<file path="src/rtl/adc_buf_reader.sv">
// Read-side controller for the split-bank ADC sample buffer.
// Streams `length` consecutive samples from a circular address range in the
// RAM to a valid/ready sink. A 2-entry output FIFO absorbs back-pressure.
// A one-cycle hold is inserted at every bank crossing because the RAM output
// mux follows the live address bit 12.
module adc_buf_reader #(
    parameter int DEPTH      = 5120,
    parameter int ADDR_WIDTH = 13,
    parameter int DATA_WIDTH = 10
) (
    input  logic                  clk,
    input  logic                  reset,
    input  logic                  start,
    input  logic [ADDR_WIDTH-1:0] start_addr,
    input  logic [ADDR_WIDTH-1:0] length,
    output logic                  busy,
    output logic                  done,
    output logic                  mem_ce,
    output logic                  mem_oce,
    output logic                  mem_wre,
    output logic [ADDR_WIDTH-1:0] mem_ad,
    input  logic [DATA_WIDTH-1:0] mem_dout,
    output logic                  m_valid,
    input  logic                  m_ready,
    output logic [DATA_WIDTH-1:0] m_data,
    output logic                  m_last
);

    localparam int                    BANK_BIT = ADDR_WIDTH - 1;
    localparam logic [ADDR_WIDTH-1:0] L_DEPTH  = ADDR_WIDTH'(DEPTH);
    localparam logic [ADDR_WIDTH-1:0] L_LAST   = ADDR_WIDTH'(DEPTH - 1);
    localparam logic [ADDR_WIDTH-1:0] L_ONE    = ADDR_WIDTH'(1);
    localparam logic [ADDR_WIDTH-1:0] L_ZERO   = '0;

    typedef enum logic [1:0] {
        S_IDLE      = 2'd0,
        S_READ      = 2'd1,
        S_BANK_HOLD = 2'd2,
        S_DRAIN     = 2'd3
    } state_t;

    state_t                r_state;
    logic [ADDR_WIDTH-1:0] r_addr;        // next address to issue
    logic [ADDR_WIDTH-1:0] r_remaining;   // reads still to issue
    logic [ADDR_WIDTH-1:0] r_ad_hold;     // last issued address, kept on the bus
    logic                  r_inflight;    // a read was issued last cycle
    logic                  r_inflight_last;
    logic                  r_busy;
    logic                  r_done;

    logic [1:0]            r_occ;
    logic [DATA_WIDTH-1:0] r_d0;
    logic [DATA_WIDTH-1:0] r_d1;
    logic                  r_l0;
    logic                  r_l1;

    logic                  w_pop;
    logic                  w_push;
    logic [2:0]            w_level;
    logic                  w_issue;
    logic [ADDR_WIDTH-1:0] w_addr_next;
    logic                  w_cross;
    logic [ADDR_WIDTH-1:0] w_start_norm;
    logic [ADDR_WIDTH-1:0] w_len_clamp;

    // Occupancy after this cycle: buffered + the read landing now - the beat leaving now.
    assign w_pop   = (r_occ != 2'd0) && m_ready;
    assign w_push  = r_inflight;
    assign w_level = {1'b0, r_occ} + {2'b00, r_inflight} - {2'b00, w_pop};
    assign w_issue = (r_state == S_READ) && (r_remaining != L_ZERO) && (w_level < 3'd2);

    assign w_addr_next  = (r_addr == L_LAST) ? L_ZERO : r_addr + L_ONE;
    assign w_cross      = w_addr_next[BANK_BIT] != r_addr[BANK_BIT];
    assign w_start_norm = (start_addr >= L_DEPTH) ? start_addr - L_DEPTH : start_addr;
    assign w_len_clamp  = (length > L_DEPTH) ? L_DEPTH : length;

    // The address stays on the last issued value between reads so the bank mux
    // keeps pointing at the bank the pending data comes from.
    assign mem_ce  = w_issue;
    assign mem_oce = w_issue;
    assign mem_wre = 1'b0;
    assign mem_ad  = w_issue ? r_addr : r_ad_hold;

    assign busy    = r_busy;
    assign done    = r_done;
    assign m_valid = (r_occ != 2'd0);
    assign m_data  = r_d0;
    assign m_last  = r_l0 && (r_occ != 2'd0);

    // Control FSM: accept requests, issue reads, hold on bank crossings, drain.
    always_ff @(posedge clk) begin
        if (reset) begin
            r_state         <= S_IDLE;
            r_addr          <= L_ZERO;
            r_remaining     <= L_ZERO;
            r_ad_hold       <= L_ZERO;
            r_inflight      <= 1'b0;
            r_inflight_last <= 1'b0;
            r_busy          <= 1'b0;
            r_done          <= 1'b0;
        end else begin
            r_done          <= 1'b0;
            r_inflight      <= w_issue;
            r_inflight_last <= w_issue && (r_remaining == L_ONE);
            if (w_issue) begin
                r_ad_hold   <= r_addr;
                r_addr      <= w_addr_next;
                r_remaining <= r_remaining - L_ONE;
            end
            case (r_state)
                S_IDLE: begin
                    if (start) begin
                        if (length == L_ZERO) begin
                            r_done <= 1'b1;
                        end else begin
                            r_addr      <= w_start_norm;
                            r_remaining <= w_len_clamp;
                            r_busy      <= 1'b1;
                            r_state     <= S_READ;
                        end
                    end
                end
                S_READ: begin
                    if (w_issue) begin
                        if (r_remaining == L_ONE) begin
                            r_state <= S_DRAIN;
                        end else if (w_cross) begin
                            r_state <= S_BANK_HOLD;
                        end
                    end
                end
                S_BANK_HOLD: begin
                    r_state <= S_READ;
                end
                S_DRAIN: begin
                    if (w_pop && r_l0) begin
                        r_busy  <= 1'b0;
                        r_done  <= 1'b1;
                        r_state <= S_IDLE;
                    end
                end
                default: begin
                    r_state <= S_IDLE;
                end
            endcase
        end
    end

    // Two-entry output FIFO; entry 0 is the head presented on the stream.
    always_ff @(posedge clk) begin
        if (reset) begin
            r_occ <= 2'd0;
            r_d0  <= '0;
            r_d1  <= '0;
            r_l0  <= 1'b0;
            r_l1  <= 1'b0;
        end else begin
            case ({w_push, w_pop})
                2'b10: begin
                    if (r_occ == 2'd0) begin
                        r_d0 <= mem_dout;
                        r_l0 <= r_inflight_last;
                    end else begin
                        r_d1 <= mem_dout;
                        r_l1 <= r_inflight_last;
                    end
                    r_occ <= r_occ + 2'd1;
                end
                2'b01: begin
                    r_d0  <= r_d1;
                    r_l0  <= r_l1;
                    r_occ <= r_occ - 2'd1;
                end
                2'b11: begin
                    if (r_occ == 2'd1) begin
                        r_d0 <= mem_dout;
                        r_l0 <= r_inflight_last;
                    end else begin
                        r_d0 <= r_d1;
                        r_l0 <= r_l1;
                        r_d1 <= mem_dout;
                        r_l1 <= r_inflight_last;
                    end
                end
                default: begin
                    r_occ <= r_occ;
                end
            endcase
        end
    end

endmodule

</file>
<file path="config.mk">
export PLATFORM = ihp-sg13g2
export DESIGN_NAME = adc_buf_reader
export DESIGN_NICKNAME = d
export VERILOG_FILES = /design/src/rtl/adc_buf_reader.sv
export SDC_FILE = /design/constraint.sdc
export NUM_CORES = 1
export LEC_CHECK = 0
export BUFFER_PORTS_ARGS = -buffer_cell sg13g2_buf_2
export CORE_MARGIN = 30
export CORE_UTILIZATION = 45
export CTS_CLUSTER_SIZE = 4
export DETAILED_ROUTE_END_ITERATION = 7
export HOLD_SLACK_MARGIN = 0.1
export MAX_ROUTING_LAYER = Metal4
export PLACE_DENSITY_LB_ADDON = 0.08
export SETUP_SLACK_MARGIN = 0.02
export SLEW_MARGIN = 0
export SYNTH_ARGS = -nofsm -noshare
export SYNTH_HDL_FRONTEND = slang
export SYNTH_SLANG_ARGS = --single-unit
export TNS_END_PERCENT = 30
</file>
<file path="constraint.sdc">
create_clock -name clk -period 4.1 [get_ports clk]
set_clock_uncertainty 0.2 [all_clocks]
set_input_delay 0.82 -clock clk [delete_from_list [all_inputs] [get_ports clk]]
set_output_delay 0.82 -clock clk [all_outputs]
set_load 0.01 [all_outputs]
</file>
=== Yosys cells after proc, flatten, opt, wreduce, memory -nomap -nowiden ===
Cells that the tools add are included.
W data, S select, Z words.

* Add/sub/neg operators: 7
* Magnitude comparators: 3
* Equal/unequal tests: 18
* Mux-type cells: 40
* Reductions and logical operators: 19

{| class="wikitable"
|+ Operator list
! operator !! number
|-
| $mux W13 || 12
|-
| $mux W10 || 4
|-
| $pmux W10 S3 || 1
|-
| $pmux W10 S2 || 1
|-
| $ne A2 B2 Y1 const B || 7
|-
| $add A13 B1 Y13 const B || 1
|-
| $eq A13 B1 Y1 const B || 1
|-
| $eq A13 B13 Y1 const B || 1
|-
| $ge A13 B13 Y1 const B || 1
|-
| $gt A13 B13 Y1 const B || 1
|-
| $logic_not A13 Y1 || 1
|-
| $reduce_bool A13 Y1 || 1
|-
| $sub A13 B1 Y13 const B || 1
|-
| $sub A13 B13 Y13 const B || 1
|-
| $mux W2 || 6
|-
| $mux W1 || 10
|-
| $eq A2 B2 Y1 const B || 4
|-
| $pmux W2 S4 || 1
|-
| $reduce_bool A2 Y1 || 4
|-
| $eq A2 B1 Y1 const B || 3
|-
| $logic_and A1 B1 Y1 || 6
|-
| $pmux W1 S2 || 3
|-
| $reduce_and A5 Y1 || 1
|-
| $logic_not A2 Y1 || 2
|-
| other kinds (13) || 13
|}

* Register bits: 69
* Input bits: 40
* Output and inout bits: 30

=== Longest topological paths before layout ===
Gate-level depths: netlist (run 1).

* Word-level depth: 9
* Gate-level depth with buffers: 10

=== Least setup slack after synthesis (run 1) ===
OpenSTA, ideal clock, no wires.

* Kind: in2out
* Start point: input port m_ready
* End point: output port mem_ad[10]
* Arrival: 1.662 ns
* Required time: 3.080 ns
* Slack: 1.418 ns
* Cell stages on the path: 8
* Buffers on the path: 3
* Path through: buf_4 nand2b_1 a21oi_2 or4_1 buf_8 inv_8 buf_16 mux2_1

* Cells in the longest elaborated chain, start to end: 5

{| class="wikitable"
|+ RTL lines
! element !! line !! RTL
|-
| start: declaration || 24 || <nowiki>input logic m_ready,</nowiki>
|-
| $logic_and A1 B1 Y1 || 67 || <nowiki>assign w_pop = (r_occ != 2'd0) && m_ready;</nowiki>
|-
| $sub A3 B1 Y3 || 69 || <nowiki>assign w_level = {1'b0, r_occ} + {2'b00, r_inflight} - {2'b00, w_pop};</nowiki>
|-
| $lt A3 B2 Y1 || 70 || <nowiki>assign w_issue = (r_state == S_READ) && (r_remaining != L_ZERO) && (w_level < 3'd2);</nowiki>
|-
| $logic_and A1 B1 Y1 || 70 ||
|-
| $mux W13 || - ||
|-
| end: declaration || 21 || <nowiki>output logic [ADDR_WIDTH-1:0] mem_ad,</nowiki>
|}

No other way between the ends.

=== Worst setup path in the final report (run 1) ===
* Start point: input port m_ready
* End point: output port mem_ad[11]

Same word-level chain as after synthesis.

==> results of run 1 <==
## worst max-delay path by stage
stage,from,to,slack (ns),depth (start not counted)
after floorplan,m_ready,mem_ad[10],1.42,8
after global placement,m_ready,mem_ad[10],1.14,8
after detailed placement,m_ready,mem_ad[11],1.10,8
after CTS,m_ready,mem_ad[11],1.09,8
after global routing,m_ready,mem_ad[11],1.02,8
final,m_ready,mem_ad[11],1.10,8
## flip-flops by register name (all words and copies together), names as in the netlist
name	flops
busy	1
r_occ	2
r_remaining	13
r_l1	1
r_ad_hold	13
m_data	10
r_inflight	1
r_d1	10
done	1
r_l0	1
r_inflight_last	1
r_addr	13
r_state	2
## layer usage
layer,part of all wire,track usage,up-vias
Metal1,-,-,1981
Metal5,0,-,-
Metal2,0.55,0.144,1604
Metal4,0.012,0,0
Metal3,0.44,0.0963,45
## layout make-up
type,instances,area (sq um)
Clock inverter,11,59.9
Inverter,22,136
Clock buffer,17,392
Tie cell,70,508
Sequential cell,69,3380
Multi-Input combinational cell,349,3610
Timing Repair Buffer,100,849
Fill cell,970,7660
## Yosys cell counts (18+ instances only)
| cell type | n | area (sq um) |
|---|---|---|
| nand3_1 | 26 | 236 |
| nand2_1 | 50 | 363 |
| mux2_1 | 25 | 454 |
| dfrbpq_1 | 69 | 3380 |
| buf_1 | 20 | 145 |
| inv_1 | 19 | 103 |
| and2_1 | 22 | 200 |
| a21oi_1 | 31 | 281 |
| nand4_1 | 18 | 196 |
| nor2_1 | 47 | 341 |
| o21ai_1 | 21 | 191 |
| nor3_1 | 22 | 200 |
## worst max-delay path, delay by kind of cell
kind	cells	cell delay, ns
buf+inv	4	0.42
compound gates	1	0.11
simple gates	2	0.41
mux	1	0.21
## where the power goes
group / internal [mW] / total [mW] / switching [mW]
clock: 0.302 / 0.505 / 0.202
sequential: 0.970 / 0.995 / 0.0251
combinational: 0.0995 / 0.241 / 0.142
total: 1.37 / 1.74 / 0.369
## cell families (layout without fill, tap and decap cells)
family / after synthesis / count (layout) / synth area share
AND/OR/NAND/NOR: 246 / 246 / 0.307
AO/OA/AOI/OAI: 76 / 76 / 0.106
flip-flops: 69 / 69 / 0.447
buffers and inverters: 60 / 150 / 0.0750
multiplexers: 25 / 25 / 0.0599
other: 2 / 70 / 0.00192
XOR/XNOR: 2 / 2 / 0.00384
## per-stage QoR
step	utilization	area (sq um)
after detailed placement	0.511	8480
final	0.538	8930
after global placement	0.511	8480
after CTS	0.538	8930
after global routing	0.538	8930
after floorplan	-	8060
## placed cells by master (no fill, tap or decap), types with 25 or more instances in the layout
| cell type | count |
|---|---|
| tiehi | 69 |
| nor2_1 | 47 |
| a21oi_1 | 31 |
| dfrbpq_1 | 69 |
| nand3_1 | 26 |
| mux2_1 | 25 |
| buf_1 | 32 |
| nand2_1 | 50 |
| buf_2 | 68 |
| inv_1 | 30 |
==> impl_metrics.env, run 1 <==
export IMPL_holdPathEnd="r_d1[5]"
export IMPL_initial_utilization=0.456
export IMPL_max_stage_delay_ns=0.30
export IMPL_fp_coreArea_sq_mm=0.0166
export IMPL_min_from="r_d1[5]"
export IMPL_gp_congestion=0.624
export IMPL_reg2reg_slack_ns=2.23
export IMPL_route_metal3_wl_mm=6.96
export IMPL_antenna_left=0
export IMPL_maxSlewHeadroom=0.808
export IMPL_ys_ff_latch=69
export IMPL_clkSinkCount=69
export IMPL_crit_arrival_ns=1.98
export IMPL_cts_setup_buffers=0
export IMPL_antenna_found_initial=0
export IMPL_maxCapViolCount=0
export IMPL_cts_tree="done"
export IMPL_r2r_start="r_remaining[4]"
export IMPL_grt_pass1_wl_mm=24.5
export IMPL_drt_total_wl_mm=15.8
export IMPL_crit_type="in -> out"
export IMPL_cts_root_buf="buf_4"
export IMPL_min_period_ns=3.00
export IMPL_antenna_cells=0
export IMPL_holdWs_ns=0.0987
export IMPL_grt_max_degree=17
export IMPL_io_pin_count=70
export IMPL_status="finished, violations left"
export IMPL_dp_hpwl_mm=12.4
export IMPL_path_cells="buf_2 > nand2b_1 > a21oi_2 > or4_1 > inv_8 > buf_1 > mux2_1 > buf_2"
export IMPL_die_width_um=190
export IMPL_fin_crit_sh=0.731
export IMPL_wl_per_cell_um=24.7
export IMPL_ys_flop_type="dfrbpq_1"
export IMPL_power_total_mw=1.74
export IMPL_finalSetupViolCount=0
export IMPL_drtIter0Drc=198
export IMPL_via_per_inst=5.69
export IMPL_num_vias=3630
export IMPL_hp_class="reg -> reg"
export IMPL_wl_metal2_mm=8.61
export IMPL_place_inst=610
export IMPL_maxSlewViolCount=0
export IMPL_numPortBuffers=68
export IMPL_r2r_end="r_addr[10]"
export IMPL_tightest_slew_ns=0.480
export IMPL_violations="max-fanout violations"
export IMPL_die_y_um=190
export IMPL_ys_warn_count=1
export IMPL_drive_gt1_frac=0.154
export IMPL_rows=34
export IMPL_fp_dieArea_sq_mm=0.0360
export IMPL_synthToLayoutAreaGrowth_pct=18.0
export IMPL_slowest_stage="or4_1"
export IMPL_rsz0062_at_grt="no"
export IMPL_drv_fanout=1
export IMPL_ctsResizeCount=0
export IMPL_first_pass_iters=4
export IMPL_nets=669
export IMPL_synthCells=480
export IMPL_syn_area_sq_mm=0.00757
export IMPL_clock_path_buffers=2
export IMPL_fin_tns_setup_ns=0
export IMPL_numCtsBuffers=17
export IMPL_cts_htree_levels=4
export IMPL_clock_fmax_ghz=0.334
export IMPL_seq_area_frac_synth=0.447
export IMPL_path_clk_slew_ns=0.03
export IMPL_worstPathRequired_ns=3.08
export IMPL_cp_max_fo=8
export IMPL_critPathCaptureType="primary output"
export IMPL_stdcell_count=638
export IMPL_pre_cts_slack_ns=1.10
export IMPL_ctsHoldBuffers=0
export IMPL_clock_latency_ns=0.33
export IMPL_leakagePower_nw=514
export IMPL_p_per_area_mw_per_mm2=195
export IMPL_routed_wl_metal4_um=195
export IMPL_tap_cells=0
export IMPL_synth_cell_types=37
export IMPL_crit_top_cell="buf_2"
export IMPL_fin_ws_ns=1.10
export IMPL_drc=0
export IMPL_worst_r2r_cell_count=8
export IMPL_ir_worst_vdd_uv=3900
export IMPL_whs_path_depth=2
export IMPL_syn_avg_cell_area_sq_um=15.8
export IMPL_finalHoldViolCount=0
export IMPL_grt_pass1_vias=3821
export IMPL_grt_total_usage=0.0816
export IMPL_overflow=0
export IMPL_crit_path_start_kind="input pin"
Power figures use the tool's default switching activity.
==> run 2, diff against run 1 <==
==> constraint.sdc (replaced) <==
create_clock -name clk -period 3.1 [get_ports clk]
set_clock_uncertainty 0.2 [all_clocks]
set_input_delay 0.62 -clock clk [delete_from_list [all_inputs] [get_ports clk]]
set_output_delay 0.62 -clock clk [all_outputs]
set_load 0.01 [all_outputs]
==> run 2 against run 1 <==
The flow still finishes with violations (max-fanout violations); global-route usage up 0.25 points; clock power increased by 32%; routed wire length shrank 0.46%; sequential power up 33%; worst hold slack better by 0.00068 ns; combinational power increased by 32%; non-clock buffer count is 3 higher; worst setup slack lost 0.60 ns; clock-buffer cell count did not move; final area grew 0.35%; utilization up 0.19 points; first-iteration DRC count shrank 0.51%; critical endpoint is now mem_ad[0].
==> impl_metrics.env, run 2 (synthesis results as in run 1) <==
export IMPL_drc=0
export IMPL_p_per_area_mw_per_mm2=257
export IMPL_p_int_mw=1.81
export IMPL_cts_setup_buffers=0
export IMPL_stdcell_area_sq_mm=0.00896
export IMPL_grt_max_degree=17
export IMPL_synthToLayoutAreaGrowth_pct=18.4
export IMPL_seqPwrFrac=0.572
export IMPL_holdWs_ns=0.0994
export IMPL_min_period_ns=2.60
export IMPL_power_total_mw=2.30
export IMPL_fin_ws_ns=0.503
export IMPL_p_sw_uw=484
export IMPL_drt_total_wl_mm=15.7
export IMPL_path_clk_slew_ns=0.03
export IMPL_finalHoldViolCount=0
export IMPL_wl_per_cell_um=24.5
export IMPL_gp_congestion=0.621
export IMPL_route_metal3_wl_mm=6.89
export IMPL_whs_path_depth=2
export IMPL_n_fill_cell=983
export IMPL_maxSlewViolCount=0
export IMPL_cts_tree="done"
export IMPL_worstPathRequired_ns=2.28
export IMPL_grt_pass1_vias=3860
export IMPL_cts_root_buf="buf_4"
export IMPL_drive_gt1_frac=0.153
export IMPL_num_vias=3643
export IMPL_tap_cells=0
export IMPL_antenna_cells=0
export IMPL_rows=34
export IMPL_postPlaceCellArea_sq_mm=0.00850
export IMPL_cts_htree_levels=4
export IMPL_combPwrFrac=0.138
export IMPL_clkSinkCount=69
export IMPL_violations="max-fanout violations"
export IMPL_wl_metal2_mm=8.36
export IMPL_switching_share=0.211
export IMPL_via_per_inst=5.68
export IMPL_crit_arrival_ns=1.78
export IMPL_fin_crit_sh=0.838
export IMPL_leakagePower_nw=511
export IMPL_maxSlewHeadroom=0.815
export IMPL_clock_fmax_ghz=0.385
export IMPL_ctsResizeCount=0
export IMPL_crit_type="reg -> out"
export IMPL_numCtsBuffers=17
export IMPL_maxCapViolCount=0
export IMPL_initial_utilization=0.456
export IMPL_first_pass_iters=4
export IMPL_ir_worst_vdd_uv=2540
export IMPL_tightest_slew_ns=0.463
export IMPL_dp_hpwl_mm=12.4
export IMPL_cp_max_fo=8
export IMPL_antenna_found_initial=0
export IMPL_status="finished, violations left"
export IMPL_clock_path_buffers=2
export IMPL_grt_total_usage=0.0841
export IMPL_fp_coreArea_sq_mm=0.0166
export IMPL_rsz0062_at_grt="no"
export IMPL_power_frac_clock=0.289
export IMPL_hp_class="reg -> reg"
export IMPL_worst_r2r_cell_count=8
export IMPL_fp_dieArea_sq_mm=0.0360
export IMPL_numPortBuffers=68
export IMPL_io_pin_count=70
export IMPL_finalSetupViolCount=0
export IMPL_die_width_um=190
export IMPL_fin_tns_setup_ns=0
export IMPL_drtIter0Drc=197
export IMPL_routed_wl_metal4_um=442
export IMPL_critPathCaptureType="primary output"
export IMPL_overflow=0
export IMPL_clock_latency_ns=0.33
export IMPL_final_cell_mix="69 x dfrbpq_1, 69 x tiehi, 68 x buf_2, 50 x nand2_1, 47 x nor2_1"
export IMPL_drv_fanout=1
export IMPL_grt_pass1_wl_mm=25.2
export IMPL_antenna_left=0
export IMPL_nets=672
export IMPL_pre_cts_slack_ns=0.486
export IMPL_die_y_um=190
export IMPL_crit_path_start_kind="register"
export IMPL_reg_top3="r_ad_hold (13), r_addr (13), r_remaining (13)"
[run 2: cell types whose count changed in the layout (fill, tap and decap cells not counted), sizes merged]
| cell | delta |
|---|---|
| buf | +2 |
| dlygate4sd3 | +1 |
[run 2: layout make-up]
cell class                 instances  area (sq um)  area share
multi-input combinational        349          3610       0.402
sequential                        69          3380       0.377
timing repair buffer             103           880      0.0982
tie                               70           508      0.0567
clock buffer                      17           392      0.0437
inverter                          22           136      0.0152
clock inverter                    11          59.9     0.00668
[run 2: power groups by stage]
| stage | Sequential [mW] | Clock, mW | Combinational, mW |
|---|---|---|---|
| floorplan | 1.32 | 0 | 0.251 |
| global placement | 1.33 | 0 | 0.313 |
| detailed placement | 1.33 | 0 | 0.319 |
| finish | 1.32 | 0.666 | 0.318 |
| global route | 1.32 | 0.722 | 0.361 |
| CTS | 1.32 | 0.682 | 0.322 |
[run 2: per-layer routing]
layer	track usage	share of wire	vias up
Metal2	0.154	0.53	1592
Metal3	0.0952	0.44	63
Metal5	-	0	-
Metal4	0	0.028	0
Metal1	-	-	1988
[run 2: path summary, 6_finish.rpt]
path	endpoint	slack [ns]	from
setup / recovery	mem_ad[0]	0.50	r_remaining[4]
hold / removal	r_d1[4]	0.1	r_d1[4]
setup reg to reg	r_addr[10]	1.25	r_remaining[4]
hold reg to reg	r_d1[4]	0.1	r_d1[4]
[run 2: stage by stage]
step / std cells / util
floorplan: 548 / -
global placement: 612 / 0.512
detailed placement: 612 / 0.512
CTS: 641 / 0.540
global route: 641 / 0.540
finish: 641 / 0.540
[run 2: timing repair]
item                                   4_1_cts  5_1_grt
setup endpoints to repair                    0        0
hold buffers                                 1        0
endpoints found under the hold margin        1        0
[run 2: critical path, stage by stage (launching register included)]
cell      delay (ns)
dfrbpq_1        0.20
or4_1           0.34
nor4_2          0.17
or4_1           0.19
buf_1           0.23
mux2_1          0.22
buf_2           0.10
